==> config.mk <==
export PLATFORM = asap7
export DESIGN_NAME = cajero_cliente
export DESIGN_NICKNAME = d
export VERILOG_FILES = /design/src/rtl/cajero_cliente.sv
export SDC_FILE = /design/constraint.sdc
export NUM_CORES = 1
export LEC_CHECK = 0
export BUFFER_PORTS_ARGS = -buffer_cell BUFx2_ASAP7_75t_R
export CAP_MARGIN = 5
export CORE_MARGIN = 1.2
export CORE_UTILIZATION = 33
export CORNER = TC
export DETAILED_ROUTE_END_ITERATION = 10
export GPL_TIMING_DRIVEN = 0
export PLACE_DENSITY = 0.63
export SYNTH_ARGS = -nofsm -noshare
export SYNTH_HDL_FRONTEND = slang
export SYNTH_SLANG_ARGS = --single-unit
==> constraint.sdc <==
# times in ps, capacitances in fF
create_clock -name Clk -period 530 [get_ports Clk]
set_input_delay 106 -clock Clk [delete_from_list [all_inputs] [get_ports Clk]]
set_output_delay 106 -clock Clk [all_outputs]
set_load 0.5 [all_outputs]
==> src/rtl/cajero_cliente.sv <==
// Customer-side sequencer for the ATM controller: presents card, PIN digits, type and amount,
// then turns the controller's response flags into one registered result code per transaction.
module cajero_cliente #(
  parameter int DIG_GAP = 0,
  parameter int TIMEOUT = 16
) (
  input  logic        Clk,
  input  logic        Reset,
  input  logic        REQ,
  input  logic [15:0] REQ_PIN,
  input  logic        REQ_TIPO,
  input  logic [31:0] REQ_MONTO,
  output logic        TARJETA_RECIBIDA,
  output logic [3:0]  DIGITO,
  output logic        DIGITO_STB,
  output logic        TIPO_TRANS,
  output logic        TIPO_STB,
  output logic [31:0] MONTO,
  output logic        MONTO_STB,
  input  logic        BALANCE_ACTUALIZADO,
  input  logic        ENTREGAR_DINERO,
  input  logic        FONDOS_INSUFICIENTES,
  input  logic        PIN_INCORRECTO,
  input  logic        ADVERTENCIA,
  input  logic        Bloqueo,
  output logic        BUSY,
  output logic        DONE,
  output logic [2:0]  RESULT,
  output logic        ADV_VISTA
);

  // state | meaning: IDLE wait REQ | CARD card shown | DIG digit strobe | GAP inter-digit pause
  //                  PIN_CHK type strobe, PIN verdict | MONTO amount held for response | FIN DONE pulse
  typedef enum logic [2:0] {S_IDLE, S_CARD, S_DIG, S_GAP, S_PIN_CHK, S_MONTO, S_FIN} state_t;

  localparam logic [7:0] GAP_LAST = (DIG_GAP > 0) ? 8'(DIG_GAP - 1) : 8'd0;
  localparam logic [7:0] TO_LAST  = 8'(TIMEOUT - 1);

  state_t      r_state, w_nstate;
  logic [1:0]  r_idx, w_idx;
  logic [7:0]  r_cnt, w_cnt;
  logic [7:0]  r_gap, w_gap;
  logic [2:0]  r_result, w_result;
  logic        r_adv, w_adv;
  logic        w_accept;
  logic [15:0] r_pin;
  logic        r_tipo;
  logic [31:0] r_monto;
  logic        r_tarjeta, r_dig_stb, r_tipo_o, r_tipo_stb, r_monto_stb, r_busy, r_done;
  logic [3:0]  r_digito;
  logic [31:0] r_monto_o;
  logic        w_in_txn;

  assign w_in_txn = (r_state != S_IDLE) && (r_state != S_FIN);

  always_comb begin
    w_nstate = r_state;
    w_idx    = r_idx;
    w_cnt    = r_cnt;
    w_gap    = r_gap;
    w_result = r_result;
    w_adv    = r_adv | ((r_state != S_IDLE) & ADVERTENCIA);
    w_accept = 1'b0;
    case (r_state)
      S_IDLE: if (REQ) begin
        w_accept = 1'b1;
        w_adv    = 1'b0;
        w_idx    = 2'd0;
        w_nstate = S_CARD;
      end
      S_CARD: w_nstate = S_DIG;
      S_DIG: begin
        if (r_idx == 2'd3) begin
          w_nstate = S_PIN_CHK;
        end else begin
          w_idx = r_idx + 2'd1;
          if (DIG_GAP > 0) begin
            w_nstate = S_GAP;
            w_gap    = GAP_LAST;
          end
        end
      end
      S_GAP: begin
        if (r_gap == 8'd0) w_nstate = S_DIG;
        else               w_gap    = r_gap - 8'd1;
      end
      S_PIN_CHK: begin
        if (PIN_INCORRECTO) begin
          w_result = 3'd3;
          w_nstate = S_FIN;
        end else begin
          w_cnt    = 8'd0;
          w_nstate = S_MONTO;
        end
      end
      S_MONTO: begin
        if (BALANCE_ACTUALIZADO) begin
          w_result = ENTREGAR_DINERO ? 3'd1 : 3'd0;
          w_nstate = S_FIN;
        end else if (FONDOS_INSUFICIENTES) begin
          w_result = 3'd2;
          w_nstate = S_FIN;
        end else if (r_cnt == TO_LAST) begin
          w_result = 3'd5;
          w_nstate = S_FIN;
        end else begin
          w_cnt = r_cnt + 8'd1;
        end
      end
      S_FIN:   w_nstate = S_IDLE;
      default: w_nstate = S_IDLE;
    endcase
    // a lockout overrides whatever else the controller reported this cycle
    if (w_in_txn && Bloqueo) begin
      w_result = 3'd4;
      w_nstate = S_FIN;
    end
  end

  always_ff @(posedge Clk or posedge Reset) begin
    if (Reset) begin
      r_state     <= S_IDLE;
      r_idx       <= 2'd0;
      r_cnt       <= 8'd0;
      r_gap       <= 8'd0;
      r_result    <= 3'd0;
      r_adv       <= 1'b0;
      r_pin       <= 16'd0;
      r_tipo      <= 1'b0;
      r_monto     <= 32'd0;
      r_tarjeta   <= 1'b0;
      r_digito    <= 4'd0;
      r_dig_stb   <= 1'b0;
      r_tipo_o    <= 1'b0;
      r_tipo_stb  <= 1'b0;
      r_monto_o   <= 32'd0;
      r_monto_stb <= 1'b0;
      r_busy      <= 1'b0;
      r_done      <= 1'b0;
    end else begin
      r_state  <= w_nstate;
      r_idx    <= w_idx;
      r_cnt    <= w_cnt;
      r_gap    <= w_gap;
      r_result <= w_result;
      r_adv    <= w_adv;
      if (w_accept) begin
        r_pin   <= REQ_PIN;
        r_tipo  <= REQ_TIPO;
        r_monto <= REQ_MONTO;
      end
      // outputs are registered from the state being entered
      r_tarjeta   <= (w_nstate != S_IDLE) && (w_nstate != S_FIN);
      r_busy      <= (w_nstate != S_IDLE);
      r_dig_stb   <= (w_nstate == S_DIG);
      if (w_nstate == S_DIG) r_digito <= r_pin[{w_idx, 2'b00} +: 4];
      r_tipo_stb  <= (w_nstate == S_PIN_CHK);
      if (w_nstate == S_PIN_CHK) r_tipo_o <= r_tipo;
      r_monto_stb <= (w_nstate == S_MONTO);
      if (w_nstate == S_MONTO) r_monto_o <= r_monto;
      r_done      <= (w_nstate == S_FIN);
    end
  end

  assign TARJETA_RECIBIDA = r_tarjeta;
  assign DIGITO           = r_digito;
  assign DIGITO_STB       = r_dig_stb;
  assign TIPO_TRANS       = r_tipo_o;
  assign TIPO_STB         = r_tipo_stb;
  assign MONTO            = r_monto_o;
  assign MONTO_STB        = r_monto_stb;
  assign BUSY             = r_busy;
  assign DONE             = r_done;
  assign RESULT           = r_result;
  assign ADV_VISTA        = r_adv;

endmodule

# After elaboration in Yosys (flattened, before gate mapping)
# Index checks and enable logic that the tools add are counted.
# classes
n_reduce_logical,12
eq_ne,19
n_bitwise,3
addsub,3
mux,28
shifts,1
# ops
cell,count
3-bit 2-to-1 mux,12
8-bit 2-to-1 mux,4
3-bit one-hot mux with 6 select lines,1
8-bit one-hot mux with 2 select lines,1
16-bit by 5-bit variable part select with 4-bit output,1
"3-bit == test, second input constant",5
"3-bit by 2-bit == test with 1-bit output, second input constant",3
"3-bit inequality test, second input constant",3
3-bit nonzero test,3
"8-bit by 1-bit adder with 8-bit output, second input constant",1
"8-bit by 4-bit == test with 1-bit output, second input constant",1
8-bit logical NOT,1
"2-bit inequality test, second input constant",4
"8-bit by 1-bit subtractor with 8-bit output, second input constant",1
2-bit 2-to-1 mux,3
3-bit one-hot mux with 2 select lines,1
1-bit 2-to-1 mux,5
"5-bit inequality test, second input constant",1
5-bit AND reduction,1
2-bit one-hot mux with 2 select lines,1
"3-bit by 1-bit == test with 1-bit output, second input constant",1
1-bit logical AND,3
3-bit logical NOT,1
3-bit AND reduction,1
7 further kinds,7
# totals
regBits,117
inputBits,58
output_inout_bits,47

# Logic depth before layout (Yosys ltp)
# Gate-level depths: netlist (run 1).
# logic_depth
depth_word,8
ltp_mapped,10
mapped_depth_nobuf,9

# Worst setup path before layout (run 1)
# No wires, ideal clock.
# synth_path
path_kind,input-to-reg
startpoint,input BALANCE_ACTUALIZADO
endpoint,register r_monto_o[12] (netlist: MONTO[12])
path_slack_ps,199.4
arrival_ps,307.1
stages,7
t_required_ps,506.5
path_buffers,1
path_cell_list,OR2x2 > OR4x2 > OA21x2 > NAND2x2 > NAND2x2 > BUFx6f > AOI21x1
# synth_via
elab_chain_cells,4
# synth_rtl
item,line,source
start: declaration,20,"input logic BALANCE_ACTUALIZADO,"
3-bit 2-to-1 mux,97,if (BALANCE_ACTUALIZADO) begin
3-bit one-hot mux with 6 select lines,64,case (r_state)
3-bit 2-to-1 mux,114,if (w_in_txn && Bloqueo) begin
3-bit == test,160,if (w_nstate == S_MONTO) r_monto_o <= r_monto;
end signal: assignment,160,
end: declaration,51,logic [31:0] r_monto_o;
# Every way passes these cells.
# A chain may end at the register's enable or synchronous reset.

# Worst setup path in the final report (run 1)
# layout_path
startpoint,register r_state[1]
endpoint,register r_monto_o[18] (netlist: MONTO[18])
# layout_via
elab_chain_cells,6
# layout_rtl
item,line,source
start: declaration,39,"state_t r_state, w_nstate;"
start signal: assignment,141,r_state <= w_nstate;
3-bit 2-to-1 mux,103,end else if (r_cnt == TO_LAST) begin
3-bit 2-to-1 mux,100,end else if (FONDOS_INSUFICIENTES) begin
3-bit 2-to-1 mux,97,
3-bit one-hot mux with 6 select lines,64,
3-bit 2-to-1 mux *,114,
3-bit == test *,160,
# Every way passes the cells marked *; elsewhere a longest branch is shown, timed or not.

==> impl_metrics.yaml, run 1 <==
outcome:
  status: "completed"
route:
  ant_nets: 0
  avgRoutedWirePerCell_um: 1.812
  drc_errors: 0
  viasPerCell: 6.024
  drt_first_pass_iters: 3
  routed_wl_um: 1564
  drt_first_iter_violations: 109
  dr_total_vias: 5199
sta:
  max_freq_ghz: 2.972
  fin_hold_ws_ps: 42.22
  hold_viol_final: 0
  tns_ps: 0
  setup_violations: 0
  post-route-period-util: 0.6349
  relSlewSlack: 0.6956
  worst_slew_pin_slew_ps: 97.40
  timing.final.crit_period_ps: 336.5
  rsz0062_at_grt: "no"
  maxSlewViolCount: 0
  finClkSkew_ps: 5.152
logic_synthesis:
  synth_area_um2: 79.16
  synth_top_cell_area_share: 0.5603
  synthFlopType: "DFFASRHQNx1"
  syn_inst: 496
  avgSynthCellArea_um2: 0.1596
  async_flop_share: 1.000
  yosys-top-cells-count: "DFFASRHQNx1, INVx1, NAND2x1"
  synth_most_common_cell: "DFFASRHQNx1"
  synth_top_cell_by_area: "DFFASRHQNx1"
  seq_area_frac_synth: 0.5603
  synth-seq-cells: 117
  synth_warnings: 1
  synthDistinctLibCells: 39
  synth_area_leaders: "DFFASRHQNx1, OA21x2, NAND2x1, AOI21x1, AND3x1"
power_and_ir_drop:
  p_per_area_nw_per_um2: 12450
  p_leak_nw: 74.63
  peakVddDrop_mv: 3.258
cells_and_area:
  syn2layout_area_growth_pct: 28.16
  fin_area_um2: 101.4
  drive_gt1_frac: 0.3675
  n_antenna_cell: 0
  final_net_count: 796
  finalNonFillerCells: 863
  fin_util: 0.4344
floorplanning:
  ioPinCount: 105
  dieArea_um2: 319.9
  die_w_um: 17.89
  fp.dieH_um: 17.89
  start_util: 0.3390
  rows: 56
  core_um2: 233.5
clocking:
  clock_sinks: 117
  cts_made_buffers: 17
  cts_resized: 0
  clk_latency_ps: 82
  postCtsHoldBufs: 0
  cts_setup_buffers: 0
  cts_tree: "done"
  clock_tree.root_cell: "BUFx4"
  path_clk_slew_ps: 15
  cts.htree.levels: 4
  clockBufferDepth: 2
critical_path:
  path_cells: "BUFx8, INVx3, OR4x2, OA21x2, NAND2x2, NAND2x2, BUFx6f, AOI21x1"
  worstSetupStartpoint: "r_state[1]"
  criticalPathCategory: "register to register"
  critPathMaxFanout: 10
  cp_common_cell: "NAND2x2"
  crit_required_ps: 591
  start_kind: "register"
  slowest_delay_ps: 67
  r2r_start: "r_state[1]"
  crit_slowest_cell: "DFFASRHQNx1"
  critPathArrivalTime_ps: 397
  end_kind: "register"
placement:
  dpl.hpwl_um: 1167
  gp_congestion: 0.5170
  dp_cells: 831
  dpl-instance-area_um2: 96.18
  place.port_buffers: 104
grt:
  grt_pass1_vias: 5029
  grtUsageTotal: 0.06227
  grt.overflow.total: 0
  grt_first_pass_wirelength_um: 2545
  grt_max_degree: 40
run:
  max_cap_violations: 0
worst_hold_path:
  hold_class: "primary input to async pin"
## worst max-delay path: cells and delay by family, from the launching register on
family	cells	cell delay [ps]
AND/OR/NAND/NOR	3	115
buffers and inverters	3	76
flip-flops	1	67
AO/OA/AOI/OAI	2	49
## through the flow
stage / setup WS, ps / total power [mW]
finish: 193.5 / 1.263
CTS: 193.4 / 1.276
global placement: -0.5211 / 0.9739
floorplan: 110.6 / 0.8726
detailed placement: 147.7 / 0.9780
global route: 182.4 / 1.315
## placed cells by master, fill, tap and decap left out, types with 14 or more instances in the layout
| cell | netlist | layout |
|---|---|---|
| INVx1 | 58 | 57 |
| BUFx2 | 13 | 119 |
| AOI21x1 | 40 | 40 |
| OR3x1 | 14 | 14 |
| DFFASRHQNx1 | 117 | 117 |
| NAND2x1 | 55 | 55 |
| BUFx10 | 0 | 21 |
| AND3x1 | 44 | 44 |
| TIEHIx1 | 1 | 117 |
| AND2x2 | 28 | 28 |
| OA21x2 | 54 | 54 |
## registers in the layout, summed over array words and instances (netlist names), 2 cells and up
name / count
DIGITO: 4
MONTO: 32
RESULT: 3
r_cnt: 8
r_gap: 8
r_idx: 2
r_monto: 32
r_pin: 16
r_state: 3
## per-layer routing
| metal | up-vias | global-route usage | wire (µm) |
|---|---|---|---|
| M2 | 2885 | 0.1444 | 644 |
| M7 | - | 0 | 0 |
| M6 | 0 | 0 | 0 |
| M3 | 260 | 0.1160 | 721 |
| M5 | 0 | 0.02437 | 67 |
| M4 | 65 | 0.02269 | 130 |
| M1 | 1989 | - | - |
## report_power, final
part / internal (mW) / switching (mW)
clock: 0.182 / 0.114
combinational: 0.253 / 0.249
sequential: 0.395 / 0.0693
## path summary, 6_finish.rpt
| check | end | slack, ps | cells past startpoint |
|---|---|---|---|
| worst max-delay path | MONTO[18] | 193 | 8 |
| worst min-delay path | MONTO[21] | 42 | 2 |
| worst max register to register | MONTO[18] | 193 | 8 |
| worst min register to register | r_gap[7] | 53 | 1 |
| max in group asynchronous | r_monto[18] | 340 | 5 |
| min in group Clk | r_pin[11] | 46 | 2 |
## layout make-up
cell class,instances,area [µm²]
timing repair buffer,107,8.661
clock buffer,24,4.534
sequential,117,44.35
tap,112,3.266
fill,1240,132.1
buffer,24,2.260
multi-input combinational,291,29.58
tie,117,5.118
inverter,63,2.945
clock inverter,8,0.7290
## logic make-up after synthesis
family	after synthesis	synth area share
and+or+nand+nor	165	0.1905
other	1	0.0005526
AOI/OAI and AO/OA	114	0.1588
xor gates and xnor gates	12	0.02450
buffers and inverters	87	0.06539
DFF	117	0.5603
Power figures use the tool's default switching activity.
==> run 2, diff against run 1 <==
==> constraint.sdc (replaced) <==
# times in ps, capacitances in fF
create_clock -name Clk -period 330 [get_ports Clk]
set_input_delay 66 -clock Clk [delete_from_list [all_inputs] [get_ports Clk]]
set_output_delay 66 -clock Clk [all_outputs]
set_load 0.5 [all_outputs]
==> run 2 against run 1 <==
Net effect: sequential cell count is the same; largest power group unchanged; first-iteration DRC count grew 26%; core utilization grew 0.14 points; sequential share of layout area shrank 0.14 points; maximum frequency grew 3.4%; wire length shrank 0.58%; highest routed layer unchanged; via count shrank 0.40%; largest cell class unchanged; combinational power grew 62%.
==> impl_metrics.yaml, run 2 (synthesis results as in run 1) <==
cells_and_area:
  final_net_count: 801
  n_antenna_cell: 0
  layout_common_cells: "BUFx2, DFFASRHQNx1, TIEHIx1"
  fin_area_um2: 101.8
  finalNonFillerCells: 868
  fin_util: 0.4359
  syn2layout_area_growth_pct: 28.59
  layout_commonest_cell: "BUFx2"
  drive_gt1_frac: 0.3730
sta:
  finClkSkew_ps: 4.898
  relSlewSlack: 0.6496
  post-route-period-util: 0.9861
  rsz0062_at_grt: "yes"
  fin_hold_ws_ps: 6.509
  hold_viol_final: 0
  max_freq_ghz: 3.073
  worst_slew_pin_slew_ps: 112.1
  timing.final.crit_period_ps: 325.4
  setup_violations: 0
  tns_ps: 0
  maxSlewViolCount: 0
critical_path:
  slowest_delay_ps: 61
  start_kind: "register"
  end_kind: "register"
  crit_slowest_cell: "DFFASRHQNx1"
  criticalPathCategory: "register to register"
  crit_required_ps: 392
  path_cells: "BUFx8, INVx3, OR4x2, OA21x2, BUFx6f, OR3x1, XOR2x2, AND2x2"
  critPathArrivalTime_ps: 387
  critPathMaxFanout: 10
clocking:
  cts_made_buffers: 17
  clock_tree.root_cell: "BUFx4"
  clock_sinks: 117
  clockBufferDepth: 2
  path_clk_slew_ps: 14
  clk_latency_ps: 82
  cts_tree: "done"
  cts.htree.levels: 4
route:
  avgRoutedWirePerCell_um: 1.791
  dr_wl_m4_um: 134
  drt_first_pass_iters: 3
  routed_wl_um: 1555
  dr_wl_m3_um: 702
  ant_nets: 0
  drt_first_iter_violations: 137
  drc_errors: 0
  viasPerCell: 5.965
  drt-m2-wl_um: 653
  dr_total_vias: 5178
floorplanning:
  ioPinCount: 105
  start_util: 0.3390
  core_um2: 233.5
  rows: 56
  die_w_um: 17.89
  dieArea_um2: 319.9
  fp.dieH_um: 17.89
grt:
  grt_pass1_vias: 4860
  grt_max_degree: 43
  grt.overflow.total: 0
  grtUsageTotal: 0.06019
  grt_first_pass_wirelength_um: 2453
run:
  max_cap_violations: 0
power_and_ir_drop:
  power.switching_mw: 0.6952
  clockPowerShare: 0.233
  peakVddDrop_mv: 4.828
  p_leak_nw: 75.24
  combPwrFrac: 0.401
  switching_share: 0.3417
  p_per_area_nw_per_um2: 19990
  intPower_mw: 1.339
  p_seq_frac: 0.366
worst_hold_path:
  hold_class: "primary input to register"
placement:
  dpl-instance-area_um2: 95.88
  gp_congestion: 0.5136
  place.port_buffers: 104
  dp_cells: 830
  dpl.hpwl_um: 1153
outcome:
  status: "completed"
==> run 2: worst paths after layout <==
path | start | end | slack [ps] | cells after the start
worst max-delay path | r_state[1] | r_cnt[2] | 5 | 8
worst min-delay path | REQ_PIN[6] | r_pin[6] | 7 | 2
worst max register to register | r_state[1] | r_cnt[2] | 5 | 8
worst min register to register | r_gap[7] | r_gap[7] | 54 | 1
max in group asynchronous | Reset | r_cnt[6] | 214 | 4
min in group asynchronous | Reset | r_monto[23] | 19 | 3
==> run 2: area by class of cell <==
type	count	area (µm²)
buffer	24	2.274
tie	117	5.118
inverter	63	2.960
timing repair buffer	112	8.894
fill	1226	131.7
tap	112	3.266
clock buffer	23	4.505
clock inverter	9	0.7727
sequential	117	44.35
multi-input combinational	291	29.64
==> run 2: per-layer routing <==
layer	track usage	part of all wire
M7	0	0
M3	0.1097	0.45
M4	0.02330	0.086
M2	0.1405	0.42
M6	0	0
M5	0.02462	0.042
==> run 2: repair_timing <==
action | in CTS | in global routing
setup buffers | 3 | 1
pin swaps | 2 | 2
gates resized for setup | 1 | 1
endpoints found under the hold margin | 0 | 5
setup endpoints to repair | 55 | 28
hold buffers | 0 | 2
==> run 2: critical path, delay by kind of cell (launching register included) <==
family          cells  cell delay [ps]
compound gates      1               33
xor+xnor            1               36
buf+inv             3               64
flops               1               61
simple gates        3              109
==> run 2: per-stage QoR <==
stage	power (mW)	setup WS, ps
6_report	2.034	4.573
3_5_place_dp	1.568	-10.35
5_1_grt	2.115	-2.018
4_1_cts	2.048	5.779
3_3_place_gp	1.561	-10.01
2_1_floorplan	1.400	29.24
==> run 2: power by group through the flow <==
| stage | clock network (mW) | registers, mW | logic, mW |
|---|---|---|---|
| 2_1_floorplan | 0 | 0.741 | 0.659 |
| 3_3_place_gp | 0 | 0.756 | 0.805 |
| 3_5_place_dp | 0 | 0.755 | 0.813 |
| 4_1_cts | 0.481 | 0.746 | 0.821 |
| 5_1_grt | 0.496 | 0.755 | 0.864 |
| 6_report | 0.474 | 0.744 | 0.816 |
==> run 3, diff against run 2 <==
--- a/config.mk
+++ b/config.mk
@@ -13,6 +13,7 @@
 export DETAILED_ROUTE_END_ITERATION = 10
 export GPL_TIMING_DRIVEN = 0
 export PLACE_DENSITY = 0.63
+export SETUP_SLACK_MARGIN = 50.0
 export SYNTH_ARGS = -nofsm -noshare
 export SYNTH_HDL_FRONTEND = slang
 export SYNTH_SLANG_ARGS = --single-unit
==> run 3 against run 2 <==
Net effect: wire length rose by 3.0%; sequential power is essentially flat; die area did not move; via count up 3.0%; worst hold slack got worse by 1.3 ps; register-to-register slack better by 20 ps; first-iteration DRC count decreased by 42%; count of clock-buffer cells in the layout is 4 higher; sequential cell count unchanged; critical path depth grew 1; largest cell class unchanged; largest power group unchanged; highest routed layer unchanged.
==> impl_metrics.yaml, run 3 (synthesis results as in run 1) <==
outcome:
  status: "completed"
placement:
  place.port_buffers: 104
  dpl-instance-area_um2: 96.42
  dp_cells: 830
  gp_congestion: 0.5481
  dpl.hpwl_um: 1159
cells_and_area:
  drive_gt1_frac: 0.4046
  layout_common_cells: "DFFASRHQNx1, TIEHIx1, BUFx2"
  n_antenna_cell: 0
  final_net_count: 831
  fillCellCount: 1194
  fin_area_um2: 106.0
  syn2layout_area_growth_pct: 33.89
  finalNonFillerCells: 898
critical_path:
  r2r_cells: 9
  worst-r2r-setup-slack_ps: 24
  end_kind: "register"
  path_cells: "BUFx10, BUFx12f, NOR2x2, AO32x1, AND3x1, BUFx6f, NAND2x2, BUFx6f, AOI21x1"
  critPathTopFamily: "buffers and inverters"
  cp_common_cell: "BUFx6f"
  worstSetupStartpoint: "r_state[1]"
  cp.depth: 9
  crit_slowest_cell: "DFFASRHQNx1"
  crit_required_ps: 390
  critPathMaxFanout: 8
  r2r_start: "r_state[1]"
  slowest_delay_ps: 64
  start_kind: "register"
  crit_path_end: "MONTO[14]"
  crit_buf_inv: 4
  r2r-end: "MONTO[14]"
  criticalPathCategory: "register to register"
  critPathArrivalTime_ps: 366
route:
  drt-m2-wl_um: 667
  viasPerCell: 5.941
  routed_wl_um: 1601
  avgRoutedWirePerCell_um: 1.783
  dr_wl_m3_um: 744
  drt_first_pass_iters: 4
  dr_wl_m4_um: 125
  drc_errors: 0
  drt_first_iter_violations: 80
  ant_nets: 0
  highest_layer: "M5"
  dr_total_vias: 5335
clocking:
  clockBufferDepth: 2
  clock_tree.root_cell: "BUFx4"
  cts_made_buffers: 17
  clock_sinks: 117
  cts_tree: "done"
  clk_latency_ps: 82
  path_clk_slew_ps: 14
  cts.htree.levels: 4
sta:
  maxSlewViolCount: 0
  post-route-period-util: 0.9264
  rsz0062_at_grt: "yes"
  timing.final.crit_period_ps: 305.7
  hold_viol_final: 0
  max_freq_ghz: 3.271
  setup_violations: 0
  relSlewSlack: 0.6337
  worst_slew_pin_slew_ps: 117.2
  fin_hold_ws_ps: 5.228
  finClkSkew_ps: 4.902
floorplanning:
  die_w_um: 17.89
  dieArea_um2: 319.9
  core_um2: 233.5
  start_util: 0.3390
  fp.dieH_um: 17.89
  rows: 56
  ioPinCount: 105
power_and_ir_drop:
  p_leak_nw: 83.72
  p_per_area_nw_per_um2: 20410
  peakVddDrop_mv: 7.622
grt:
  grt_max_degree: 46
  grtUsageTotal: 0.06200
  grt_first_pass_wirelength_um: 2529
  grt.overflow.total: 0
  grt_pass1_vias: 4889
worst_hold_path:
  hold_class: "primary input to async pin"
run:
  max_cap_violations: 0
[run 3: per-stage QoR]
stage          utilization  TNS (ps)  setup WS (ps)  total power [mW]
2_1_floorplan            -         0          32.35             1.417
3_3_place_gp        0.4091    -87.09         -4.702             1.573
3_5_place_dp        0.4129    -118.7         -6.883             1.581
4_1_cts             0.4485         0          22.82             2.138
5_1_grt             0.4539         0          17.22             2.249
6_report            0.4539         0          24.27             2.163
[run 3: repair_timing]
item	CTS	global route
hold buffers	0	0
setup buffers	23	9
gates resized for setup	21	10
setup endpoints to repair	66	50
pin swaps	13	7
gates cloned	4	0
[run 3: final cells by class]
class                           count  area, µm²  area share
Clock inverter                      5     0.3791    0.003577
Multi-Input combinational cell    291      30.14      0.2844
Tie cell                          117      5.118     0.04829
Buffer                             24      2.712     0.02559
Timing Repair inverter              1    0.07290   0.0006879
Inverter                           63      3.003     0.02834
Clock buffer                       27      4.957     0.04677
Timing Repair Buffer              141      11.98      0.1131
Sequential cell                   117      44.35      0.4185
Tap cell                          112      3.266     0.03082
[run 3: power by group]
group | leakage [nW] | switching (mW) | internal [mW]
Combinational | 54.4 | 0.435 | 0.504
Clock | 7.66 | 0.172 | 0.309
Sequential | 21.7 | 0.109 | 0.635
Total | 83.7 | 0.716 | 1.45
[run 3: metal layers]
layer / vias to the layer above / global-route usage
M1: 2059 / -
M2: 2970 / 0.1499
M3: 239 / 0.1127
M4: 67 / 0.02184
M5: 0 / 0.02223
M6: 0 / 0
M7: - / 0
[run 3: how the worst min path moves through the flow]
stage,end,slack (ps),cells past startpoint
floorplan,r_gap[7],52,1
global placement,r_gap[7],54,1
detailed placement,r_gap[7],54,1
CTS,r_monto[29],4,2
global route,r_monto[29],0.4,2
finish,r_monto[30],5,2
[run 3: worst register-to-register path, delay by kind of cell (launching register included)]
family,cells,stage delay (ps)
flip-flops,1,64
AO/OA/AOI/OAI,2,43
AND/OR/NAND/NOR,3,70
buffers and inverters,4,109
